### src/rtl/nnet_result_framer_pkg.sv
// Shared constants, state encoding and beat payload for the neural-net result framer.
package nnet_result_framer_pkg;

  localparam int unsigned SR_USER_SPP_DEF = 131;
  localparam int unsigned SPP_RESET_DEF   = 64;
  localparam int unsigned IN_W            = 16;
  localparam int unsigned DATA_W          = 32;
  localparam int unsigned USER_W          = 128;
  localparam int unsigned LEN_W           = 16;
  localparam int unsigned CNT_W           = 32;

  typedef enum logic {
    IDLE   = 1'b0,
    IN_PKT = 1'b1
  } state_t;

  // vec_end travels with the beat so the vector counter bumps on output transfer
  typedef struct packed {
    logic [USER_W-1:0] tuser;
    logic [DATA_W-1:0] tdata;
    logic              tlast;
    logic              vec_end;
  } beat_t;

  // Zero-length settings degrade to single-sample packets/vectors
  function automatic logic [LEN_W-1:0] nz_len(input logic [LEN_W-1:0] v);
    return (v == '0) ? LEN_W'(1) : v;
  endfunction

endpackage

### src/rtl/nnet_axis_out_reg.sv
// One-stage AXI-stream output register; clear drops a held beat.
module nnet_axis_out_reg
  import nnet_result_framer_pkg::*;
(
  input  logic  i_clk,
  input  logic  i_rst,
  input  logic  i_clr,
  input  logic  i_valid,
  input  beat_t i_beat,
  output logic  o_ready_c,
  output logic  o_valid,
  output beat_t o_beat,
  input  logic  i_ready
);

  logic  r_valid;
  beat_t r_beat;

  assign o_ready_c = ~r_valid | i_ready;
  assign o_valid   = r_valid;
  assign o_beat    = r_beat;

  always_ff @(posedge i_clk or posedge i_rst) begin
    if (i_rst) begin
      r_valid <= 1'b0;
      r_beat  <= '0;
    end else if (i_clr) begin
      r_valid <= 1'b0;
    end else if (i_valid && o_ready_c) begin
      r_valid <= 1'b1;
      r_beat  <= i_beat;
    end else if (i_ready) begin
      r_valid <= 1'b0;
    end
  end

endmodule

### src/rtl/nnet_result_framer.sv
// Frames the tlast-less neural-net result stream into SPP-limited packets that never span vectors.
module nnet_result_framer
  import nnet_result_framer_pkg::*;
#(
  parameter int unsigned SR_USER_SPP = SR_USER_SPP_DEF,
  parameter int unsigned SPP_RESET   = SPP_RESET_DEF
) (
  input  logic              clk,
  input  logic              reset,
  input  logic              clear,
  input  logic              set_stb,
  input  logic [7:0]        set_addr,
  input  logic [31:0]       set_data,
  input  logic [LEN_W-1:0]  nnet_size_out,
  input  logic              hdr_stb,
  input  logic [USER_W-1:0] hdr_tuser,
  input  logic [IN_W-1:0]   i_tdata,
  input  logic              i_tvalid,
  output logic              i_tready,
  output logic [DATA_W-1:0] o_tdata,
  output logic              o_tlast,
  output logic              o_tvalid,
  input  logic              o_tready,
  output logic [USER_W-1:0] o_tuser,
  output logic [LEN_W-1:0]  spp_out,
  output logic [CNT_W-1:0]  vec_count
);

  state_t            r_state;
  state_t            w_state_nxt;
  logic [LEN_W-1:0]  r_spp;
  logic [LEN_W-1:0]  r_pkt_len;
  logic [LEN_W-1:0]  r_vec_len;
  logic [LEN_W-1:0]  r_pkt_idx;
  logic [LEN_W-1:0]  r_vec_idx;
  logic [USER_W-1:0] r_hdr;
  logic [USER_W-1:0] r_pkt_user;
  logic [CNT_W-1:0]  r_vec_count;

  logic              w_out_ready;
  logic              w_acc;
  logic              w_pkt_start;
  logic              w_vec_start;
  logic [LEN_W-1:0]  w_pkt_len;
  logic [LEN_W-1:0]  w_vec_len;
  logic              w_pkt_last;
  logic              w_vec_last;
  logic              w_last;
  beat_t             w_beat;
  beat_t             w_out_beat;
  logic              w_out_valid;
  logic              w_unused_ok;

  assign w_unused_ok = ^set_data[31:LEN_W];

  // clear wins over an incoming sample
  assign i_tready = w_out_ready & ~clear;
  assign w_acc    = i_tvalid & i_tready;

  // Lengths are sampled only at packet/vector start so mid-flight changes wait
  assign w_pkt_start = (r_state == IDLE);
  assign w_vec_start = (r_vec_idx == '0);
  assign w_pkt_len   = w_pkt_start ? nz_len(r_spp) : r_pkt_len;
  assign w_vec_len   = w_vec_start ? nz_len(nnet_size_out) : r_vec_len;
  assign w_pkt_last  = (r_pkt_idx == w_pkt_len - LEN_W'(1));
  assign w_vec_last  = (r_vec_idx == w_vec_len - LEN_W'(1));
  assign w_last      = w_pkt_last | w_vec_last;

  always_ff @(posedge clk or posedge reset) begin
    if (reset) r_state <= IDLE;
    else       r_state <= w_state_nxt;
  end

  always_comb begin
    w_state_nxt    = r_state;
    w_beat         = '0;
    w_beat.tdata   = {16'd0, i_tdata};
    w_beat.tlast   = w_last;
    w_beat.vec_end = w_vec_last;
    w_beat.tuser   = w_pkt_start ? r_hdr : r_pkt_user;
    case (r_state)
      IDLE:   if (w_acc && !w_last) w_state_nxt = IN_PKT;
      IN_PKT: if (w_acc && w_last)  w_state_nxt = IDLE;
    endcase
    if (clear) w_state_nxt = IDLE;
  end

  always_ff @(posedge clk or posedge reset) begin
    if (reset) begin
      r_spp       <= LEN_W'(SPP_RESET);
      r_hdr       <= '0;
      r_pkt_user  <= '0;
      r_pkt_len   <= '0;
      r_vec_len   <= '0;
      r_pkt_idx   <= '0;
      r_vec_idx   <= '0;
      r_vec_count <= '0;
    end else begin
      if (set_stb && (set_addr == 8'(SR_USER_SPP))) r_spp <= set_data[LEN_W-1:0];
      if (hdr_stb) r_hdr <= hdr_tuser;
      if (clear) begin
        r_pkt_idx   <= '0;
        r_vec_idx   <= '0;
        r_vec_count <= '0;
      end else begin
        if (w_acc) begin
          if (w_pkt_start) begin
            r_pkt_len  <= w_pkt_len;
            r_pkt_user <= r_hdr;
          end
          if (w_vec_start) r_vec_len <= w_vec_len;
          r_pkt_idx <= w_last     ? '0 : r_pkt_idx + LEN_W'(1);
          r_vec_idx <= w_vec_last ? '0 : r_vec_idx + LEN_W'(1);
        end
        if (w_out_valid && o_tready && w_out_beat.vec_end)
          r_vec_count <= r_vec_count + CNT_W'(1);
      end
    end
  end

  nnet_axis_out_reg u_out_reg (
    .i_clk     (clk),
    .i_rst     (reset),
    .i_clr     (clear),
    .i_valid   (w_acc),
    .i_beat    (w_beat),
    .o_ready_c (w_out_ready),
    .o_valid   (w_out_valid),
    .o_beat    (w_out_beat),
    .i_ready   (o_tready)
  );

  assign o_tvalid  = w_out_valid;
  assign o_tdata   = w_out_beat.tdata;
  assign o_tlast   = w_out_beat.tlast;
  assign o_tuser   = w_out_beat.tuser;
  assign spp_out   = r_spp;
  assign vec_count = r_vec_count;

endmodule

### config.mk
export PLATFORM = ihp-sg13g2
export DESIGN_NAME = nnet_result_framer
export DESIGN_NICKNAME = d
export VERILOG_FILES = /design/src/rtl/nnet_result_framer_pkg.sv /design/src/rtl/nnet_axis_out_reg.sv /design/src/rtl/nnet_result_framer.sv
export SDC_FILE = /design/constraint.sdc
export NUM_CORES = 1
export LEC_CHECK = 0
export BUFFER_PORTS_ARGS = -buffer_cell sg13g2_buf_1
export CORE_UTILIZATION = 45
export DETAILED_ROUTE_END_ITERATION = 7
export HOLD_SLACK_MARGIN = 0.12
export PLACE_DENSITY = 0.72
export REMOVE_ABC_BUFFERS = 1
export SLEW_MARGIN = 20
export SYNTH_ARGS = -nofsm -noshare
export SYNTH_HDL_FRONTEND = slang
export SYNTH_HIERARCHICAL = 1
export SYNTH_SLANG_ARGS = --single-unit
### constraint.sdc
create_clock -name clk -period 14.5 [get_ports clk]
set_input_delay 0.725 -clock clk [delete_from_list [all_inputs] [get_ports clk]]
set_output_delay 0.725 -clock clk [all_outputs]
set_load 0.03 [all_outputs]
# ---- After elaboration in Yosys (flattened, before gate mapping)
# Cells that the tools add are included.
dict set report word_totals {
  out_inout_bits 211
  input_bits 207
  reg_bits 516
}
dict set report op_classes {
  add_sub_neg 5
  reduce_logical 17
  n_eq_ne 3
  bitwise 7
  muxes 20
}
# op count
set ops {}
lappend ops {{16-bit 2-to-1 mux} 10}
lappend ops {{128-bit 2-to-1 mux} 1}
lappend ops {{32-bit 2-to-1 mux} 2}
lappend ops {{16-bit logical NOT} 3}
lappend ops {{16-bit by 1-bit adder with 16-bit output, second input constant} 2}
lappend ops {{32-bit by 1-bit adder with 32-bit output, second input constant} 1}
lappend ops {{16-bit == test} 2}
lappend ops {{16-bit by 1-bit subtractor with 16-bit output, second input constant} 2}
lappend ops {{8-bit == test, second input constant} 1}
lappend ops {{1-bit logical AND} 6}
lappend ops {{1-bit 2-to-1 mux} 6}
lappend ops {{3-bit AND reduction} 2}
lappend ops {{2-bit AND reduction} 2}
lappend ops {{2-bit nonzero test} 2}
lappend ops {{1-bit NOT} 3}
lappend ops {{3-bit nonzero test} 1}
lappend ops {{1-bit bitwise AND} 2}
lappend ops {{1-bit bitwise OR} 2}
lappend ops {{1-bit one-hot mux with 2 select lines} 1}
lappend ops {{1-bit logical NOT} 1}

# ---- Depth between registers and ports, before layout
# Gate-level depths: netlist (run 1).
dict set report depth {
  word_depth 11
  ltp_mapped 16
  ltp_nobuf 11
}

# ---- Hierarchy
# The synthesis (run 1) kept the hierarchy.
# module area_each_um2 seq_area_each_um2 instances cells_per_inst
set modules_own_cells {}
lappend modules_own_cells {nnet_result_framer 33509.9 18076.9 1 1529}
lappend modules_own_cells {nnet_axis_out_reg 11525.1 7985.2 1 349}

# ---- Least setup slack after synthesis (run 1)
# Ideal clock, no wire load.
dict set report synth_path {
  path_kind {input to register}
  startpoint {input clear}
  endpoint {register u_out_reg.r_beat (netlist bit u_out_reg/o_beat[100])}
  cell_stages 14
  arrival_ps 2505
  path_buffers 8
  path_slack_ps 11872
  cell_sequence {buf_1 -> nor2b_1 -> nand2_1 -> buf_4 -> inv_1 -> buf_1 -> buf_1 -> buf_1 -> nor2b_1 -> and2_1 -> buf_8 -> buf_16 -> buf_16 -> mux2_1}
}
dict set report synth_between {
  elab_chain_cells 5
}
# element line
set synth_rtl {}
lappend synth_rtl {{start, declared} nnet_result_framer.sv:10} ;# input logic clear,
lappend synth_rtl {{1-bit NOT (no source line)} -}
lappend synth_rtl {{1-bit bitwise AND} nnet_result_framer.sv:57} ;# assign i_tready = w_out_ready & ~clear;
lappend synth_rtl {{via i_tready} nnet_result_framer.sv:19} ;# output logic i_tready,
lappend synth_rtl {{1-bit bitwise AND} nnet_result_framer.sv:58} ;# assign w_acc = i_tvalid & i_tready;
lappend synth_rtl {{via w_acc} nnet_result_framer.sv:41} ;# logic w_acc;
lappend synth_rtl {{1-bit logical AND} nnet_axis_out_reg.sv:29} ;# end else if (i_valid && o_ready_c) begin
lappend synth_rtl {{2-bit AND reduction (no source line)} -}
lappend synth_rtl {{end signal, assigned} nnet_axis_out_reg.sv:31} ;# r_beat <= i_beat;
lappend synth_rtl {{end, declared} nnet_axis_out_reg.sv:17} ;# beat_t r_beat;
# The timed path passes the listed nets, and every way through them passes these cells.
# A chain may end at the register's enable or synchronous reset.

# ---- Final worst setup path (run 1)
dict set report layout_path {
  startpoint {input clear}
  endpoint {register u_out_reg.r_beat (netlist bit u_out_reg/o_beat[2])}
}
dict set report layout_between {
  elab_chain_cells 5
}
# element line
set layout_rtl {}
lappend layout_rtl {{1-bit NOT (no source line) (*)} -}
lappend layout_rtl {{1-bit bitwise AND} nnet_result_framer.sv:57}
lappend layout_rtl {{1-bit bitwise AND} nnet_result_framer.sv:58}
lappend layout_rtl {{1-bit logical AND} nnet_axis_out_reg.sv:29}
lappend layout_rtl {{2-bit AND reduction (no source line) (*)} -}
# Mark *: on every way between the ends. The rest lies on a longest branch, timed or not.

==> results of run 1 <==
## registers in the layout, summed over array words and instances, names as in the netlist
signal             cells
u_out_reg/o_valid      1
r_hdr                128
spp_out               16
r_vec_idx             16
vec_count             32
r_vec_len             16
r_pkt_idx             16
u_out_reg/o_beat     162
r_pkt_len             16
r_state                1
r_pkt_user           128
## routing by layer
metal / part of all wire [%] / up-vias
Metal1: - / 8104
Metal2: 44 / 7267
Metal3: 55 / 238
Metal4: 1.3 / 6
Metal5: 0.0081 / -
## power by group through the flow
| stage | registers, mW | logic (mW) | clock network, mW |
|---|---|---|---|
| 3_3_place_gp | 2.51 | 0.640 | 0 |
| 3_5_place_dp | 2.52 | 0.648 | 0 |
| 2_1_floorplan | 2.66 | 0.357 | 0 |
| 6_report | 2.51 | 0.649 | 1.43 |
| 4_1_cts | 2.51 | 0.654 | 1.44 |
| 5_1_grt | 2.53 | 0.696 | 1.49 |
## worst min path at each step
| stage | startpoint | end | slack (ns) | cells past startpoint |
|---|---|---|---|---|
| CTS | u_out_reg/o_beat[35]$_DFFE_PP0P_ | u_out_reg/o_beat[35]$_DFFE_PP0P_ | 0.32 | 1 |
| global route | r_hdr[125]$_DFFE_PP0P_ | r_hdr[125]$_DFFE_PP0P_ | 0.32 | 1 |
| global placement | vec_count[20]$_DFFE_PP0P_ | vec_count[20]$_DFFE_PP0P_ | 0.30 | 2 |
| floorplan | spp_out[6]$_DFFE_PP1P_ | r_pkt_len[6]$_DFFE_PP0P_ | 0.28 | 1 |
| finish | u_out_reg/o_beat[147]$_DFFE_PP0P_ | u_out_reg/o_beat[147]$_DFFE_PP0P_ | 0.31 | 1 |
| detailed placement | u_out_reg/o_beat[85]$_DFFE_PP0P_ | u_out_reg/o_beat[85]$_DFFE_PP0P_ | 0.31 | 1 |
## cells in the final DEF, fill, tap and decap left out, drive strengths merged, types with 10 or more instances in the layout
cell type and count:
a21oi 44, and3 12, nor2 74, o21ai 16
nand3b 16, nand3 53, a21o 20, dfrbpq 532
tielo 16, buf 704, xor2 47, xnor2 31
and2 17, nand4 27, nor4 24, inv 19
mux2 616, nor3 38, nand2 52, or3 10
nor2b 16
## cell type report
class	count	area share (%)
Inverter	18	0.203
Clock buffer	97	8.47
Multi-Input combinational cell	1150	32.4
Clock inverter	1	0.0210
Sequential cell	532	50.2
Timing Repair Buffer	607	8.48
Tie cell	16	0.224
## cell families after synthesis
| kind of cell | Yosys count | share of synthesized area (%) |
|---|---|---|
| AND/OR/NAND/NOR | 366 | 7.96 |
| multiplexers | 616 | 24.8 |
| AO/OA/AOI/OAI | 90 | 2.08 |
| other | 1 | 0.0161 |
| buffers and inverters | 195 | 4.74 |
| XOR/XNOR | 78 | 2.51 |
| flip-flops | 532 | 57.9 |
## per-stage QoR
step,cells,power (mW),setup slack [ns]
floorplan,1716,3.02,7.36
global placement,2323,3.15,11.01
detailed placement,2323,3.17,10.92
CTS,2421,4.60,11.33
global route,2421,4.72,11.07
finish,2421,4.59,11.33
==> impl_results.md, run 1 <==
* RSZ-0062 raised after global routing: false
* Hold buffer count at CTS at 0
* DRC errors left at 0
* Clk sinks at 532
* Setup slack, reg-to-reg at 11.61 ns
* Required time of the critical path at 14.71 ns
* Max-cap violations at 0
* Synth warn at 4
* Die span in y at 351 microns
* Port Buffer Count at 401
* Cell with the most instances after synthesis: mux2_1
* Post-route cell area at 51900 sq um
* Post-Syn Area at 45000 sq um
* Critical Path End: u_out_reg/o_beat[2]$_DFFE_PP0P_
* Worst Setup End Kind: flop
* Root Driver: buf_16
* Crit path cell chain: buf_1 -> nor2b_1 -> nand2_1 -> inv_1 -> nor2b_1 -> and2_1 -> buf_1 -> buf_1 -> buf_1 -> buf_1 -> buf_1 -> mux2_1
* Largest net degree at the start of global routing at 17
* Sw frac at 20.4%
* Synth top area share at 57.9%
* Type of the worst setup path: in2reg
* Max-fanout violation count at 1
* CP peak stage delay at 0.35 ns
* Cell area after placement at 47500 sq um
* Leakage at 3370 nW
* Reg2Reg Depth at 13
* Grt ovf at 0
* Yosys reg bits at 532
* Worst EP arrival at 3.38 ns
* Vias per inst at 6.45
* First-pass GRT wire length at 129 mm
* Hold_ws at 0.312 ns
* CP max-delay cell: buf_1
* CTS tree: done
* CP Max Fanout at 8
* Grt Metal3 use at 17.6%
* Initial DRC count at 688
* Cts bufs inserted at 84
* Critical path depth at 12
* Synth area leaders: dfrbpq_1 (58%), mux2_1 (25%), buf_1 (1.9%)
* Yosys top cell by area: dfrbpq_1
* Failing checks: max-fanout violations
* Final setup fails at 0
* Metal4 wire length at 1.10 mm
* Synth Instances at 1878
* Syn Area/Cell at 24.0 sq um
* HP Class: reg2reg
* CORE AREA at 99100 sq um
* Die width at 351 microns
* H-tree Lvls at 4
* Total GRT Usage at 8.97%
* Vias post-DR at 15615
* Fillers at 4990
* Antenna cells at 0
* Final Hold Viols at 0
* Initial Utilization at 45.4%
* Gate power share at 14.1%
* FF-to-FF End: r_pkt_idx[11]$_DFFE_PP0P_
* Status: finished, violations left
* Tmin final at 3.17 ns
* Worst r2r src: r_vec_idx[5]$_DFFE_PP0P_
* Fmax at 315 MHz
* Multi-input gate area at 16800 sq um
* Routability cong. at 0.571
* Main synth FF type: dfrbpq_1
* VDD IR max at 1.99 mV
* PD cells at 88.3 nW/um^2
* Metal3 WL at 47.4 mm
* Die ar. at 123000 sq um
* Critical path launch point type: input port
* Post-DP HPWL at 67.7 mm
* Clock power frac at 31.2%
* Clk buf depth at 3
* P_sw at 936 uW
* Area delta synth->final at 15.3%
* Antenna violations before repair at 0
* Post-layout nets at 2616
* Final ANT Viol Nets at 0
* Vias in the first global route at 17259
* Sequential cell area at 26100 sq um
* Initial DRT Pass Iterations at 4
* Cell variety after synth at 41
* Clock latency on the worst-skew pair at 0.34 ns
* Wirelength per Cell at 35.5 microns
* Tcrit/Tclk final at 21.9%
* Setup crit start: clear
* Post-synthesis sequential area ratio at 57.9%
* Seq pwr share at 54.6%
* Slew @ Worst Pin at 0.601 ns
* WL Metal2 at 37.5 mm
* Rows at 83
* Io pins at 418
* Post-cts gate resize count at 0
* Share of cells above drive strength 1 at 5.33%
* Fin util at 52.4%
* Tapcells at 0
* Grt Metal2 use at 18.2%
* Post-CTS setup repair buffer count at 0
* Crit-path most repeated cell: buf_1
* Global-route track usage on Metal4 at 0.0307%
* Max-slew violation count at 0
* Top post-synthesis cells by count: mux2_1 (616), dfrbpq_1 (532), buf_1 (115)
* Clk slew on worst S/H paths at 0.02 ns
* CP bufs+invs at 7
* Slew margin rel. at 76.0%
* Most Crowded Layer GR: Metal2
* CP delay by family, top: buffers and inverters
* WL final at 85.9 mm
* Clk_skew at 0.0111 ns
* Fin Setup TNS at 0 ns
* Pint at 3.65 mW
Note: power is estimated with default switching activity, not from simulation.
==> inputs of run 2 (changes only) <==
- PLACE_DENSITY: 0.72 -> 0.75
- clock period: 14.5 -> 2.6 ns (I/O delays scaled with it)
==> impl_results.md, run 2 (synthesized netlist as in run 1, its figures left out) <==
* Status: finished, violations left (unchanged)
* Failing checks: max-fanout violations (unchanged)
* Area delta synth->final at 22.4% (was 15.3%)
* HP Class: in2reg (was reg2reg)
* Post-layout nets at 2824 (was 2616)
* Max-cap violations at 0 (unchanged)
* Post-DP HPWL at 68.5 mm (was 67.7 mm)
* WL Metal2 at 45.6 mm (was 37.5 mm)
* DRC errors left at 0 (unchanged)
* Vias in the first global route at 18389 (was 17259)
* Max-slew violation count at 0 (unchanged)
* Antenna violations before repair at 0 (unchanged)
* Die span in y at 351 microns (unchanged)
* Final Hold Viols at 0 (unchanged)
* Final setup fails at 0 (unchanged)
* Wirelength per Cell at 36.7 microns (was 35.5 microns)
* Share of cells above drive strength 1 at 5.78% (was 5.33%)
* Die width at 351 microns (unchanged)
* Tapcells at 0 (unchanged)
* CP max-delay cell: and4_2 (was buf_1)
* Root Driver: buf_16 (unchanged)
* Vias post-DR at 16920 (was 15615)
* H-tree Lvls at 4 (unchanged)
* Vias per inst at 6.44 (was 6.45)
* Leakage at 3250 nW (was 3370 nW)
* Metal4 wire length at 1.83 mm (was 1.10 mm)
* Sequential cell area at 26100 sq um (unchanged)
* Metal3 WL at 49.0 mm (was 47.4 mm)
* Type of the worst setup path: reg2reg (was in2reg)
* Tcrit/Tclk final at 94.0%
* Worst Setup End Kind: flop (unchanged)
* Max-fanout violation count at 1 (unchanged)
* Cts bufs inserted at 84 (unchanged)
* Antenna cells at 0 (unchanged)
* CP peak stage delay at 0.28 ns (was 0.35 ns)
* Io pins at 418 (unchanged)
* WL final at 96.5 mm (was 85.9 mm)
* Clk buf depth at 3 (unchanged)
* Multi-input gate area at 16800 sq um (about the same)
* Final ANT Viol Nets at 0 (unchanged)
* Slew margin rel. at 65.9% (was 76.0%)
* Crit path cell chain: nor4_2 -> and4_2 -> buf_1 -> buf_1 -> mux2_1 -> xor2_1 -> nor4_1 -> a221oi_1 -> nand2_1 -> nand4_1 -> buf_1 -> buf_2 -> buf_1 -> nand4_1 -> nand3_1 (was buf_1 -> nor2b_1 -> nand2_1 -> inv_1 -> nor2b_1 -> and2_1 -> buf_1 -> buf_1 -> buf_1 -> buf_1 -> buf_1 -> mux2_1)
* Initial DRT Pass Iterations at 4 (unchanged)
* RSZ-0062 raised after global routing: false (unchanged)
* First-pass GRT wire length at 144 mm (was 129 mm)
* Slew @ Worst Pin at 0.856 ns (was 0.601 ns)
* CORE AREA at 99100 sq um (unchanged)
* Commonest cells after routing, fill and taps aside: mux2_1 (616), buf_1 (616), dfrbpq_1 (532) (was mux2_1 (616), buf_1 (607), dfrbpq_1 (532))
* Port Buffer Count at 401 (unchanged)
* Initial Utilization at 45.4% (unchanged)
* Total Power at 25.9 mW (was 4.59 mW)
* Routability cong. at 0.563 (was 0.571)
* Tmin final at 2.44 ns
* VDD IR max at 6.75 mV (was 1.99 mV)
* Required time of the critical path at 2.80 ns (was 14.71 ns)
* CTS tree: done (unchanged)
* Clk sinks at 532 (unchanged)
* Critical path launch point type: flop (was input port)
* Max reg flops at 162 (unchanged)
* Initial DRC count at 780 (was 688)
* PD cells at 471 nW/um^2 (was 88.3 nW/um^2)
* Total GRT Usage at 9.98% (was 8.97%)
* Clock latency on the worst-skew pair at 0.34 ns (about the same)
* Clk_skew at 0.0125 ns (was 0.0111 ns)
* Grt ovf at 0 (unchanged)
* Fmax at 409 MHz
* Die ar. at 123000 sq um (unchanged)
* CP Max Fanout at 7 (was 8)
* Hold_ws at 0.195 ns (was 0.312 ns)
* Rows at 83 (unchanged)
* Largest net degree at the start of global routing at 17 (unchanged)
* Crit-path most repeated cell: buf_1 (unchanged)
* Fillers at 4685 (was 4990)
* Clk slew on worst S/H paths at 0.03 ns (was 0.02 ns)
* Worst EP arrival at 2.64 ns (was 3.38 ns)
-- run 2: repair_timing --
item	in CTS	in global routing
hold buffers	177	0
setup buffers	0	3
endpoints found under the hold margin	177	0
gates resized for setup	0	1
endpoints found under the setup margin	0	14
-- run 2: layout make-up --
cell class,count,share of cell area [%]
Sequential cell,532,47.3
Inverter,18,0.191
Timing Repair Buffer,815,13.8
Clock buffer,97,7.98
Multi-Input combinational cell,1150,30.5
Tie cell,16,0.211
Clock inverter,1,0.0197
-- run 2: per-stage QoR --
step	TNS (ns)	cells	worst slack, ns	instance area [sq um]	util [%]
6_report	0	2629	0.157	55100	55.6
5_1_grt	0	2629	0.0235	55100	55.6
4_1_cts	0	2626	0.127	55100	55.6
2_1_floorplan	-2382.21	1716	-3.95	43100	-
3_5_place_dp	0	2351	0.157	47800	48.2
3_3_place_gp	0	2350	0.156	47800	48.2
-- run 2: power breakdown --
group | internal [mW] | switching (mW)
Sequential | 13.3 | 0.738
Clock | 5.41 | 2.60
Combinational | 1.78 | 2.11
-- run 2: critical path: cells and delay by family, from the launching register on --
kind                   cells  cell delay [ns]
multiplexers               1             0.21
AO/OA/AOI/OAI              1             0.12
XOR/XNOR                   1             0.11
flip-flops                 1             0.24
AND/OR/NAND/NOR            7             0.96
buffers and inverters      5             0.67
-- run 2: final timing paths --
check	startpoint	to	slack (ns)	cells past startpoint
worst max-delay path	r_vec_idx[1]$_DFFE_PP0P_	r_pkt_idx[3]$_DFFE_PP0P_	0.16	15
max in group asynchronous	reset	spp_out[5]$_DFFE_PP0P_	1.49	6
worst min-delay path	set_addr[2]	spp_out[11]$_DFFE_PP0P_	0.19	3
min in group asynchronous	reset	u_out_reg/o_beat[122]$_DFFE_PP0P_	0.21	2
worst min register to register	u_out_reg/o_beat[39]$_DFFE_PP0P_	u_out_reg/o_beat[39]$_DFFE_PP0P_	0.31	1
worst max register to register	r_vec_idx[1]$_DFFE_PP0P_	r_pkt_idx[3]$_DFFE_PP0P_	0.16	15
-- run 2: routing by layer --
metal / track usage, % / vias up / part of all wire (%)
Metal5: 0 / - / 0
Metal4: 0.293 / 0 / 1.9
Metal3: 18.0 / 303 / 51
Metal2: 21.9 / 8103 / 47
Metal1: - / 8514 / -
